--- config.mk ---
export PLATFORM = ihp-sg13g2
export DESIGN_NAME = cond_eval_pipe
export DESIGN_NICKNAME = d
export VERILOG_FILES = /design/src/rtl/cond_eval_pipe_pkg.sv /design/src/rtl/cond_eval_pipe_cond_decode.sv /design/src/rtl/cond_eval_pipe.sv
export SDC_FILE = /design/constraint.sdc
export NUM_CORES = 1
export LEC_CHECK = 0
export BUFFER_PORTS_ARGS = -buffer_cell sg13g2_buf_2
export CAP_MARGIN = 20
export CORE_UTILIZATION = 45
export DETAILED_ROUTE_END_ITERATION = 12
export PLACE_DENSITY_LB_ADDON = 0.08
export SYNTH_ARGS = -nofsm -noshare
export SYNTH_HDL_FRONTEND = slang
export SYNTH_SLANG_ARGS = --single-unit
export TNS_END_PERCENT = 5
--- constraint.sdc ---
create_clock -name clk -period 1.5 [get_ports clk]
set_clock_uncertainty 0.1 [all_clocks]
set_input_delay 0.3 -clock clk [delete_from_list [all_inputs] [get_ports clk]]
set_output_delay 0.3 -clock clk [all_outputs]
set_load 0.01 [all_outputs]
--- src/rtl/cond_eval_pipe_pkg.sv ---
// Shared definitions for the condition-evaluation pipeline: condition codes,
// NZCV flag bit positions and the output-stage state type.
package cond_eval_pipe_pkg;

  localparam int COND_LEN_DEF = 4;

  localparam int FLAG_N = 3;
  localparam int FLAG_Z = 2;
  localparam int FLAG_C = 1;
  localparam int FLAG_V = 0;

  typedef enum logic [3:0] {
    COND_EQ = 4'h0, COND_NE = 4'h1, COND_CS = 4'h2, COND_CC = 4'h3,
    COND_MI = 4'h4, COND_PL = 4'h5, COND_VS = 4'h6, COND_VC = 4'h7,
    COND_HI = 4'h8, COND_LS = 4'h9, COND_GE = 4'hA, COND_LT = 4'hB,
    COND_GT = 4'hC, COND_LE = 4'hD, COND_AL = 4'hE, COND_NV = 4'hF
  } cond_t;

  typedef enum logic {
    ST_EMPTY = 1'b0,
    ST_FULL  = 1'b1
  } out_state_t;

endpackage

--- src/rtl/cond_eval_pipe_cond_decode.sv ---
// Purely combinational ARM condition-code decode against an NZCV flag nibble.
module cond_decode
  import cond_eval_pipe_pkg::*;
#(
  parameter int COND_LEN = COND_LEN_DEF
) (
  input  logic [COND_LEN-1:0] cond,
  input  logic [3:0]          flags,
  output logic                pass
);

  logic n, z, c, v;
  cond_t code;

  assign n    = flags[FLAG_N];
  assign z    = flags[FLAG_Z];
  assign c    = flags[FLAG_C];
  assign v    = flags[FLAG_V];
  assign code = cond_t'(cond[3:0]);

  always_comb begin
    pass = 1'b0;
    unique case (code)
      COND_EQ: pass = z;
      COND_NE: pass = !z;
      COND_CS: pass = c;
      COND_CC: pass = !c;
      COND_MI: pass = n;
      COND_PL: pass = !n;
      COND_VS: pass = v;
      COND_VC: pass = !v;
      COND_HI: pass = c & !z;
      COND_LS: pass = !c | z;
      COND_GE: pass = (n == v);
      COND_LT: pass = (n != v);
      COND_GT: pass = !z & (n == v);
      COND_LE: pass = z | (n != v);
      COND_AL: pass = 1'b1;
      COND_NV: pass = 1'b0;
      default: pass = 1'b0;
    endcase
  end

endmodule

--- src/rtl/cond_eval_pipe.sv ---
// Banked NZCV status registers feeding a one-entry condition-evaluation
// output stage with valid/ready handshake, flush and saturating statistics.
module cond_eval_pipe
  import cond_eval_pipe_pkg::*;
#(
  parameter  int NUM_BANKS = 2,
  parameter  int CNT_W     = 16,
  parameter  int COND_LEN  = COND_LEN_DEF,
  localparam int BANK_W    = (NUM_BANKS > 1) ? $clog2(NUM_BANKS) : 1
) (
  input  logic                clk,
  input  logic                rst,
  input  logic                flag_wr_en,
  input  logic [BANK_W-1:0]   flag_wr_bank,
  input  logic [3:0]          flag_wr_data,
  input  logic                in_valid,
  output logic                in_ready,
  input  logic [COND_LEN-1:0] in_cond,
  input  logic [BANK_W-1:0]   in_bank,
  input  logic                flush,
  output logic                out_valid,
  input  logic                out_ready,
  output logic                out_pass,
  output logic [3:0]          out_flags,
  output logic [CNT_W-1:0]    pass_cnt,
  output logic [CNT_W-1:0]    fail_cnt
);

  logic [3:0]       bank_q [NUM_BANKS];
  out_state_t       state_q, state_d;
  logic             pass_q, pass_d;
  logic [3:0]       flags_q, flags_d;
  logic [CNT_W-1:0] pass_cnt_q, pass_cnt_d;
  logic [CNT_W-1:0] fail_cnt_q, fail_cnt_d;

  logic       bank_ok;
  logic [3:0] stored_flags;
  logic [3:0] eval_flags;
  logic       dec_pass;
  logic       accept;
  logic       deliver;

  // Bank lookup by loop avoids out-of-range indexing when NUM_BANKS is not a power of two.
  always_comb begin
    bank_ok      = 1'b0;
    stored_flags = 4'b0000;
    for (int b = 0; b < NUM_BANKS; b++) begin
      if (in_bank == BANK_W'(b)) begin
        bank_ok      = 1'b1;
        stored_flags = bank_q[b];
      end
    end
    if (!bank_ok)
      eval_flags = 4'b0000;
    else if (flag_wr_en && (flag_wr_bank == in_bank))
      eval_flags = flag_wr_data;
    else
      eval_flags = stored_flags;
  end

  cond_decode #(.COND_LEN(COND_LEN)) u_cond_decode (
    .cond  (in_cond),
    .flags (eval_flags),
    .pass  (dec_pass)
  );

  assign in_ready = !flush && ((state_q == ST_EMPTY) || out_ready);
  assign accept   = in_valid && in_ready;
  // A flushed result is discarded, so it never reaches the statistics.
  assign deliver  = (state_q == ST_FULL) && out_ready && !flush;

  always_comb begin
    state_d    = state_q;
    pass_d     = pass_q;
    flags_d    = flags_q;
    pass_cnt_d = pass_cnt_q;
    fail_cnt_d = fail_cnt_q;
    if (flush)
      state_d = ST_EMPTY;
    else if (accept)
      state_d = ST_FULL;
    else if (deliver)
      state_d = ST_EMPTY;
    if (accept) begin
      pass_d  = dec_pass & bank_ok;
      flags_d = eval_flags;
    end
    if (deliver) begin
      if (pass_q && (pass_cnt_q != {CNT_W{1'b1}}))
        pass_cnt_d = pass_cnt_q + CNT_W'(1);
      if (!pass_q && (fail_cnt_q != {CNT_W{1'b1}}))
        fail_cnt_d = fail_cnt_q + CNT_W'(1);
    end
  end

  always_ff @(posedge clk or posedge rst) begin
    if (rst) begin
      state_q    <= ST_EMPTY;
      pass_q     <= 1'b0;
      flags_q    <= 4'b0000;
      pass_cnt_q <= '0;
      fail_cnt_q <= '0;
      for (int b = 0; b < NUM_BANKS; b++) bank_q[b] <= 4'b0000;
    end else begin
      state_q    <= state_d;
      pass_q     <= pass_d;
      flags_q    <= flags_d;
      pass_cnt_q <= pass_cnt_d;
      fail_cnt_q <= fail_cnt_d;
      for (int b = 0; b < NUM_BANKS; b++) begin
        if (flag_wr_en && (flag_wr_bank == BANK_W'(b))) bank_q[b] <= flag_wr_data;
      end
    end
  end

  assign out_valid = (state_q == ST_FULL);
  assign out_pass  = pass_q;
  assign out_flags = flags_q;
  assign pass_cnt  = pass_cnt_q;
  assign fail_cnt  = fail_cnt_q;

endmodule

; ---- Word-level counts from Yosys, hierarchy flattened
; Cells that the tools add are included.
; Widths: inputs -> output; s select.
[op_classes]
add_sub_neg = 2
eq_ne = 20
muxes = 6
n_bitwise = 6
n_reduce_logical = 20
[ops]
columns = operator, n
row1 = $add 16x1->16 const B, 2
row2 = $eq 4x4->1 const B, 8
row3 = $ne 16x16->1 const B, 2
row4 = $eq 4x3->1 const B, 4
row5 = $pmux 1 s16, 1
row6 = $logic_and 1x1->1, 9
row7 = $eq 4x2->1 const B, 2
row8 = $mux 4, 2
row9 = $logic_not 1->1, 6
row10 = $eq 4x1->1 const B, 1
row11 = $logic_not 4->1, 1
row12 = $reduce_and 2->1, 2
row13 = $mux 1, 3
row14 = $reduce_bool 3->1, 1
row15 = $and 1x1->1, 2
row16 = $eq 1x1->1, 2
row17 = $not 1->1, 2
row18 = $or 1x1->1, 2
row19 = $logic_or 1x1->1, 1
row20 = $ne 1x1->1, 1
[totals]
regBits = 46
word_cells = 61

; ---- Depth between registers and ports, before layout
; Gate-level depths: netlist of the first run.
[depth]
ltp_word = 6
depth_mapped = 9
mapped_depth_nobuf = 7

; ---- Hierarchy
; From an unflattened synthesis of the first run, not the netlist that was laid out.
[unflattened]
hier_cells = 242
area_unflattened_um2 = 4374.5
[modules_own_cells]
columns = module, n_inst, cells_per_inst, area_each_um2, seq_area_each_um2
row1 = cond_eval_pipe, 1, 217, 4073.3, 2253.5
row2 = cond_decode, 1, 25, 301.2, 0.0

; ---- Least setup slack after synthesis of the first run
; OpenSTA, ideal clock, no wires.
[synth_path]
path_type = input-to-reg
start = input in_bank
end = register pass_q, in the netlist out_pass
setup_time_ns = 0.138
t_arrival_ns = 1.192
path_slack_ns = 0.070
cell_stages = 8
path_buffers = 1
cell_sequence = buf_8 -> xnor2_1 -> nand2_2 -> o21ai_1 -> a21o_1 -> nand3_1 -> a21o_1 -> a221oi_1
[synth_between]
elab_chain_cells = 6
elab_cells_between_ends = 15
classes_between = eq/ne (3) / mux (3) / bitwise (4) / reduce/logical (5)
[synth_rtl]
columns = element, line_no
row1 = from (decl), cond_eval_pipe.sv:19  ; input logic [BANK_W-1:0] in_bank,
row2 = $eq 1x1->1, cond_eval_pipe.sv:55  ; else if (flag_wr_en && (flag_wr_bank == in_bank))
row3 = $logic_and 1x1->1, cond_eval_pipe.sv:55
row4 = $mux 4 *, cond_eval_pipe.sv:55
row5 = $ne 1x1->1 (tied with other cells), "cond_eval_pipe_cond_decode.sv:35, cond_eval_pipe_cond_decode.sv:37"
row6 = $or 1x1->1 (tied with other cells), cond_eval_pipe_cond_decode.sv:37  ; COND_LE: pass = z | (n != v);
row7 = $pmux 1 s16 *, cond_eval_pipe_cond_decode.sv:23  ; unique case (code)
row8 = to (signal assigned), cond_eval_pipe.sv:106  ; pass_q <= pass_d;
row9 = to (decl), cond_eval_pipe.sv:31  ; logic pass_q, pass_d;
; Mark *: on every way between the ends. The rest lies on a longest branch, timed or not.
; A chain may end at the register's enable or synchronous reset.

; ---- Worst setup path after layout of the first run
[layout_path]
start = register fail_cnt_q[0], in the netlist fail_cnt[0]
end = register fail_cnt_q[11], in the netlist fail_cnt[11]
[layout_between]
elab_chain_cells = 3
elab_cells_between_ends = 4
classes_between = add/sub (1) / eq/ne (1) / reduce/logical (2)
[layout_rtl]
columns = element, line_no
row1 = from (decl), cond_eval_pipe.sv:34  ; logic [CNT_W-1:0] fail_cnt_q, fail_cnt_d;
row2 = from (signal assigned), cond_eval_pipe.sv:109  ; fail_cnt_q <= fail_cnt_d;
row3 = "parallel branches: the longest is 3 deep, another holds $add 16x1->16", -
; Parallel ways; which one is timed is not known.

==> results of run 1 <==
how the worst min path moves through the flow:
stage | from | to | slack (ps) | cells past startpoint
finish | flush | out_valid | 120 | 2
global route | flush | out_valid | 100 | 2
CTS | flush | out_valid | 100 | 2
detailed placement | out_flags[3] | out_flags[3] | 180 | 2
global placement | out_flags[2] | out_flags[2] | 180 | 2
floorplan | out_flags[0] | out_flags[0] | 190 | 2
cells by family after synthesis:
logic type | synth area share
flops | 0.533
xor+xnor | 0.0962
simple gates | 0.219
buf+inv | 0.0356
compound gates | 0.0644
mux | 0.0520
area by class of cell:
cell class | count | area [µm²]
fillers | 532 | 4060
flip-flops and latches | 46 | 2250
multi-input cells | 169 | 1830
repair buffers | 89 | 748
clock buffers | 9 | 131
inverters | 16 | 87.1
clock inverters | 2 | 10.9
state kept, by name (all words and copies together), names as in the netlist:
signal,flops
fail_cnt,16
pass_cnt,16
bank_q,8
out_flags,4
out_pass,1
out_valid,1
cell usage in the layout, fill, tap and decap left out, drive strengths merged, types with 4 or more instances in the layout:
master | netlist | layout
buf | 5 | 98
dfrbpq | 46 | 46
inv | 16 | 18
and2 | 8 | 8
nand3 | 21 | 21
a21o | 4 | 4
nor3 | 7 | 7
xnor2 | 21 | 21
mux2 | 12 | 12
o21ai | 9 | 9
a21oi | 7 | 7
nor2b | 6 | 6
nand2 | 23 | 23
xor2 | 7 | 7
nor2 | 18 | 18
per-stage QoR:
stage               setup TNS (ps)  area [µm²]  cells  setup slack [ps]
floorplan                        0        4230    236              70.3
global placement             -47.4        4910    320             -47.4
global route                     0        5060    331              23.4
detailed placement           -38.2        4910    320             -38.2
CTS                              0        5050    331               128
finish                           0        5060    331               191
routing by layer:
metal,track usage,share of wire,vias to the layer above
Metal5,0,0,-
Metal3,0.0866,0.43,6
Metal2,0.149,0.57,790
Metal4,0,0.0034,0
Metal1,-,-,1028
critical path: cells and delay by family (launching register included):
family,cells,cell delay (ps)
xor+xnor,1,100
flops,1,240
simple gates,6,770
power groups by stage:
stage	combinational, mW	clock [mW]	sequential, mW
6_report	0.339	0.483	1.89
3_5_place_dp	0.346	0	1.91
3_3_place_gp	0.344	0	1.91
4_1_cts	0.346	0.499	1.89
2_1_floorplan	0.167	0	1.92
5_1_grt	0.379	0.545	1.90
==> run_results.csv, run 1 <==
group,metric,value,unit
run_status,status,"finished, final reports clean",
power_and_ir_drop,p_int,2.22,mW
route,wl_metal3,3000,µm
global_route,grt_max_degree,9,
floorplan,start_util,0.463,
route,metal4_wirelength,24,µm
route,ant_nets,0,
yosys,synth-warning-count,1,
clocking,numCtsBuffers,9,
power_and_ir_drop,netSwitchingPower,490,µW
finish,nNetsFinal,347,
power_and_ir_drop,power,2.71,mW
global_route,grt_pass1_wl,11200,µm
yosys,synthCells,236,
route,drc_errors,0,
timing,final-hold-violation-count,0,
route,wl_per_cell,21.1,µm
timing,fin_crit_sh,0.873,
setup_path,crit_path_end,"fail_cnt[11]",
global_route,grt_antenna_before_repair,0,
route,vias_per_cell,5.51,
yosys,synth_seq_area_share,0.533,
clocking,clkSlewWorstSetupHoldPaths,40,ps
clocking,post-cts-setup-buffers,0,
placed_design,post-dp-hpwl,5570,µm
power_and_ir_drop,swShare,0.181,
route,drt_wl_total,6970,µm
clocking,clockRootBuffer,"buf_4",
finish,area_growth,19.7,%
finish,diodes,0,
yosys,synth_cell_type_count,32,
yosys,yosys-top-cells-count,"dfrbpq_1, nand2_1, nand3_1, xnor2_1, nor2_1",
power_and_ir_drop,p_per_area,535,mW/mm²
floorplan,die-area,0.0174,mm²
timing,max_freq,764,MHz
power_and_ir_drop,p_clk_frac,0.178,
setup_path,cp.arrival,1320,ps
timing,tightestPinTransition,248,ps
setup_path,start_kind,"register",
route,drt_pass1_iterations,4,
clocking,cts_num_sinks,46,
floorplan,ios,55,
timing,rsz0062_at_grt,"no",
floorplan,core_area,0.00912,mm²
floorplan,num_rows,25,
power_and_ir_drop,combPwrFrac,0.125,
finish,drive_above_1_share,0.215,
route,drt-metal2-wl,3940,µm
setup_path,r2r_end,"fail_cnt[11]",
timing,max_slew_margin,0.901,
power_and_ir_drop,seq_power_share,0.696,
clocking,cts_resized,0,
yosys,yosys-top-cells-area,"dfrbpq_1, xnor2_1, mux2_1",
yosys,syn_area,0.00423,mm²
timing,holdWs,116,ps
worst_hold_path,hp-class,"in -> reg",
floorplan,die_x,132,µm
setup_path,end_kind,"register",
setup_path,cp.required,1510,ps
finish,final_core_util,0.555,
floorplan,tap_cells,0,
setup_path,cpMostUsedCell,"nand3_1",
route,first_iter_violations,104,
timing,drv_fanout,0,
timing,fin_crit,1310,ps
yosys,synth_seq_cells,46,
clocking,clk_path_buf_depth,2,
clocking,clock_latency,230,ps
clocking,cts_max_level,3,
floorplan,die_y,132,µm
flow_run,drv_cap,0,
setup_path,cp-startpoint,"fail_cnt[0]",
yosys,yosysMostFrequentCell,"dfrbpq_1",
setup_path,crit_slowest_cell,"dfrbpq_1",
placed_design,portBuffers,54,
global_route,grt_pass1_vias,1849,
setup_path,critPathKind,"reg -> reg",
setup_path,reg2reg_depth,7,
setup_path,cpPeakStageDelay,240,ps
yosys,yosysTopAreaCell,"dfrbpq_1",
setup_path,path_max_fanout,5,
yosys,synthesis.nets,252,
route,num_vias,1824,
power_and_ir_drop,peakVddDrop,5280,µV
setup_path,rrSetupSlack,190,ps
yosys,ys.flop_type,"dfrbpq_1",
clocking,cts_tree,"done",
placed_design,gp_congestion,0.484,
setup_path,timing.rr.start,"fail_cnt[0]",
timing,final-max-slew-violation-count,0,
yosys,synth_area_per_cell,17.9,µm²
setup_path,path_cells,"nand3_1 -> nor2_1 -> nand3_1 -> nor2_1 -> and3_1 -> nand3_1 -> xnor2_1",
global_route,grt.overflow.total,0,
power_and_ir_drop,power_leakage,273,nW
yosys,synth_top_area_frac,0.533,
timing,finalSetupViolCount,0,
clocking,cts_hold_buf,0,
global_route,grt_usage,0.0570,
(Power assumes the default switching activity.)
==> run 2, diff against run 1 <==
--- a/config.mk
+++ b/config.mk
@@ -7,7 +7,7 @@
 export LEC_CHECK = 0
 export BUFFER_PORTS_ARGS = -buffer_cell sg13g2_buf_2
 export CAP_MARGIN = 20
-export CORE_UTILIZATION = 45
+export CORE_UTILIZATION = 29
 export DETAILED_ROUTE_END_ITERATION = 12
 export PLACE_DENSITY_LB_ADDON = 0.08
 export SYNTH_ARGS = -nofsm -noshare
==> run_results.csv, run 2 (synthesized netlist as in run 1, its figures left out) <==
group,metric,value,unit
setup_path,crit_slowest_cell,"o21ai_1",
power_and_ir_drop,peakVddDrop,7700,µV
finish,nNetsFinal,356,
finish,diodes,0,
global_route,grt_max_degree,9,
timing,final-max-slew-violation-count,0,
flow_run,drv_cap,0,
power_and_ir_drop,power,2.74,mW
floorplan,tap_cells,0,
global_route,grt_antenna_before_repair,0,
floorplan,ios,55,
setup_path,end_kind,"register",
floorplan,core_area,0.0141,mm²
clocking,cts_max_level,3,
route,vias_per_cell,5.43,
finish,mostFrequentLayoutCells,"buf_2, dfrbpq_1, buf_1",
clocking,clockRootBuffer,"buf_4",
timing,drv_fanout,0,
finish,drive_above_1_share,0.224,
route,wl_metal3,3720,µm
route,metal4_wirelength,34,µm
global_route,grt.overflow.total,0,
setup_path,cp.arrival,1340,ps
route,drt-metal2-wl,3990,µm
setup_path,cpPeakStageDelay,210,ps
global_route,grt_usage,0.0462,
timing,tightestPinTransition,238,ps
setup_path,path_max_fanout,4,
placed_design,portBuffers,54,
global_route,grt_pass1_wl,12500,µm
route,first_iter_violations,81,
timing,fin_crit,1350,ps
worst_hold_path,hp-class,"in -> reg",
setup_path,path_buf_inv,2,
clocking,cts_tree,"done",
route,drc_errors,0,
clocking,clkSlewWorstSetupHoldPaths,50,ps
floorplan,die_y,156,µm
clocking,post-cts-setup-buffers,0,
clocking,cts_hold_buf,0,
placed_design,gp_congestion,0.490,
finish,final_common_cell,"buf_2",
clocking,numCtsBuffers,9,
clocking,clk_path_buf_depth,2,
setup_path,cp.required,1490,ps
route,drt_wl_total,7750,µm
clocking,clock_latency,230,ps
floorplan,die_x,156,µm
finish,area_growth,22.3,%
floorplan,die-area,0.0242,mm²
route,num_vias,1845,
timing,max_freq,740,MHz
route,wl_per_cell,22.8,µm
global_route,grt_pass1_vias,2025,
route,ant_nets,0,
setup_path,start_kind,"input pin",
timing,finalSetupViolCount,0,
setup_path,path_cells,"buf_2 -> xnor2_1 -> nand2_2 -> o21ai_1 -> buf_2 -> nand3b_1 -> a21o_1 -> and4_1 -> a221oi_1",
timing,fin_crit_sh,0.900,
finish,final_core_util,0.367,
timing,max_slew_margin,0.905,
setup_path,cpMostUsedCell,"buf_2",
timing,rsz0062_at_grt,"yes",
timing,final-hold-violation-count,0,
run_status,status,"finished, final reports clean",
route,drt_pass1_iterations,4,
power_and_ir_drop,power_leakage,576,nW
setup_path,critPathKind,"in -> reg",
setup_path,critPathTopFamily,"compound AO/OA/AOI/OAI gates",
clocking,cts_resized,0,
placed_design,post-dp-hpwl,6220,µm
floorplan,num_rows,31,
floorplan,start_util,0.301,
power_and_ir_drop,p_per_area,531,mW/mm²
clocking,cts_num_sinks,46,
## run 2: changes by cell type in the layout (fill, tap and decap cells not counted), sizes merged
cell and delta:
buf +9
## run 2: area by class of cell
cell class,count,area (µm²)
clock buffers,9,131
fillers,919,8890
flip-flops and latches,46,2250
clock inverters,2,10.9
multi-input cells,169,1830
inverters,16,87.1
repair buffers,98,856
## run 2: final timing paths
kind | startpoint | to | slack [ps] | cells past startpoint
worst min-delay path | flush | out_valid | 120 | 2
worst max-delay path | flag_wr_bank | out_pass | 150 | 9
worst max register to register | out_valid | fail_cnt[11] | 150 | 7
min in group asynchronous | rst | fail_cnt[8] | 350 | 2
worst min register to register | out_flags[1] | out_flags[1] | 190 | 2
max in group asynchronous | rst | out_pass | 650 | 3
## run 2: metrics by stage
stage	cell area [µm²]	setup slack [ps]	TNS, ps	std cells	hold slack (ps)
after floorplan	4230	70.3	0	236	188
after global placement	5020	-60.5	-60.5	329	173
after detailed placement	5020	-85.5	-85.5	329	179
after CTS	5160	129	0	340	105
after global routing	5170	-2.40	-2.86	340	101
final	5170	149	0	340	117
## run 2: metal layers
layer | GRT usage | up-vias | part of all wire
Metal4 | 0 | 0 | 0.0044
Metal1 | - | 1045 | -
Metal5 | 0 | - | 0
Metal2 | 0.107 | 791 | 0.51
Metal3 | 0.0807 | 9 | 0.48
## run 2: where the power goes
part | total [mW] | internal [mW] | switching [mW]
combinational | 0.379 | 0.191 | 0.188
clock | 0.491 | 0.225 | 0.266
sequential | 1.87 | 1.82 | 0.0557
==> run 3, diff against run 2 <==
--- a/config.mk
+++ b/config.mk
@@ -5,10 +5,10 @@
 export SDC_FILE = /design/constraint.sdc
 export NUM_CORES = 1
 export LEC_CHECK = 0
-export BUFFER_PORTS_ARGS = -buffer_cell sg13g2_buf_2
 export CAP_MARGIN = 20
 export CORE_UTILIZATION = 29
 export DETAILED_ROUTE_END_ITERATION = 12
+export DONT_BUFFER_PORTS = 1
 export PLACE_DENSITY_LB_ADDON = 0.08
 export SYNTH_ARGS = -nofsm -noshare
 export SYNTH_HDL_FRONTEND = slang
==> run_results.csv, run 3 (synthesized netlist as in run 1, its figures left out) <==
group,metric,value,unit
finish,diodes,0,
floorplan,start_util,0.301,
clocking,clk_path_buf_depth,2,
floorplan,die_y,156,µm
setup_path,cp.arrival,1370,ps
timing,final-hold-violation-count,0,
power_and_ir_drop,combPwrFrac,0.113,
route,drt-metal2-wl,4080,µm
finish,area_growth,10.1,%
floorplan,tap_cells,0,
finish,final_common_cell,"dfrbpq_1",
route,first_iter_violations,55,
timing,fin_crit_sh,0.904,
timing,setup_ws,144,ps
power_and_ir_drop,swShare,0.186,
placed_design,portBuffers,0,
route,wl_metal3,3630,µm
placed_design,post-dp-hpwl,6080,µm
finish,mostFrequentLayoutCells,"dfrbpq_1, buf_1, nand3_1, nand2_1, xnor2_1",
route,wl_per_cell,27.0,µm
setup_path,start_kind,"register",
placed_design,place_ws,-5.91,ps
power_and_ir_drop,peakVddDrop,3670,µV
placed_design,dp.cells,274,
route,vias_per_cell,5.83,
power_and_ir_drop,seq_power_share,0.698,
timing,drv_fanout,0,
finish,design_area,0.00465,mm²
timing,rsz0062_at_grt,"no",
global_route,grt_antenna_before_repair,0,
power_and_ir_drop,p_clk_frac,0.189,
timing,max_freq,737,MHz
timing,tightestPinTransition,237,ps
floorplan,die-area,0.0242,mm²
clocking,cts_num_sinks,46,
worst_hold_path,hp-class,"in -> reg",
power_and_ir_drop,p_per_area,574,mW/mm²
floorplan,num_rows,31,
global_route,grt_max_degree,12,
clocking,clock_latency,230,ps
power_and_ir_drop,netSwitchingPower,497,µW
clocking,numCtsBuffers,9,
route,drc_errors,0,
route,num_vias,1668,
route,ant_nets,0,
finish,drive_above_1_share,0.0629,
setup_path,critPathKind,"reg -> reg",
power_and_ir_drop,p_int,2.18,mW
setup_path,end_kind,"register",
global_route,grt.overflow.total,0,
global_route,grt_pass1_wl,12000,µm
floorplan,core_area,0.0141,mm²
setup_path,cp.required,1510,ps
power_and_ir_drop,power_leakage,599,nW
finish,final_core_util,0.331,
timing,fin_crit,1360,ps
finish,nNetsFinal,302,
clocking,clkSlewWorstSetupHoldPaths,50,ps
setup_path,path_max_fanout,3,
placed_design,place_area,0.00450,mm²
route,drt_wl_total,7730,µm
timing,final-max-slew-violation-count,0,
flow_run,drv_cap,0,
finish,final_cell_count_no_fill,286,
run_status,status,"finished, final reports clean",
timing,max_slew_margin,0.905,
clocking,clockRootBuffer,"buf_4",
timing,fin_setup_tns,0,ps
global_route,grt_usage,0.0451,
clocking,cts_tree,"done",
route,drt_pass1_iterations,4,
placed_design,gp_congestion,0.489,
route,metal4_wirelength,12,µm
floorplan,ios,55,
clocking,post-cts-setup-buffers,0,
floorplan,die_x,156,µm
clocking,cts_max_level,3,
timing,finalSetupViolCount,0,
global_route,grt_pass1_vias,1810,
[run 3: area by class of cell]
| type | instances | area, µm² |
|---|---|---|
| clock inverter | 2 | 10.9 |
| timing repair buffer | 44 | 350 |
| multi-input combinational | 169 | 1820 |
| fill | 946 | 9410 |
| clock buffer | 9 | 131 |
| inverter | 16 | 87.1 |
| sequential | 46 | 2250 |
[run 3: repair_timing]
action | in CTS | in global routing
hold buffers | 0 | 1
gates resized for setup | 0 | 0
hold endpoints to repair | 0 | 1
[run 3: power groups by stage]
| stage | registers (mW) | clock network, mW | logic [mW] |
|---|---|---|---|
| 6_report | 1.87 | 0.506 | 0.301 |
| 5_1_grt | 1.88 | 0.576 | 0.349 |
| 4_1_cts | 1.87 | 0.532 | 0.309 |
| 3_5_place_dp | 1.89 | 0 | 0.309 |
| 3_3_place_gp | 1.89 | 0 | 0.308 |
| 2_1_floorplan | 1.92 | 0 | 0.167 |
[run 3: routing by layer]
layer	vias up	track usage	share of wire
Metal4	0	0	0.0016
Metal1	939	-	-
Metal5	-	0	0
Metal3	4	0.0769	0.47
Metal2	725	0.106	0.53
[run 3: path summary, 6_finish.rpt]
path | cells past startpoint | to | from | slack, ps
setup / recovery | 7 | fail_cnt[11] | fail_cnt[2] | 140
hold / removal | 2 | out_valid | in_valid | 70
setup reg to reg | 7 | fail_cnt[11] | fail_cnt[2] | 140
hold reg to reg | 2 | out_flags[0] | out_flags[0] | 220
max in group asynchronous | 3 | fail_cnt[3] | rst | 720
min in group asynchronous | 1 | pass_cnt[11] | rst | 270
[run 3: critical path, cell delays in order (launching register included)]
cell and delay [ps]:
dfrbpq_1 230, nand3_1 130, nor2_1 130, nand3_1 130, nor2_1 140, and3_1 160
nand3_1 90, xnor2_1 110
[run 3: per-stage QoR]
step                      total power, mW  hold slack (ps)
final                                2.67             67.9
after global routing                 2.80             41.1
after CTS                            2.71             4.32
after detailed placement             2.20              212
after global placement               2.20              213
after floorplan                      2.09              188
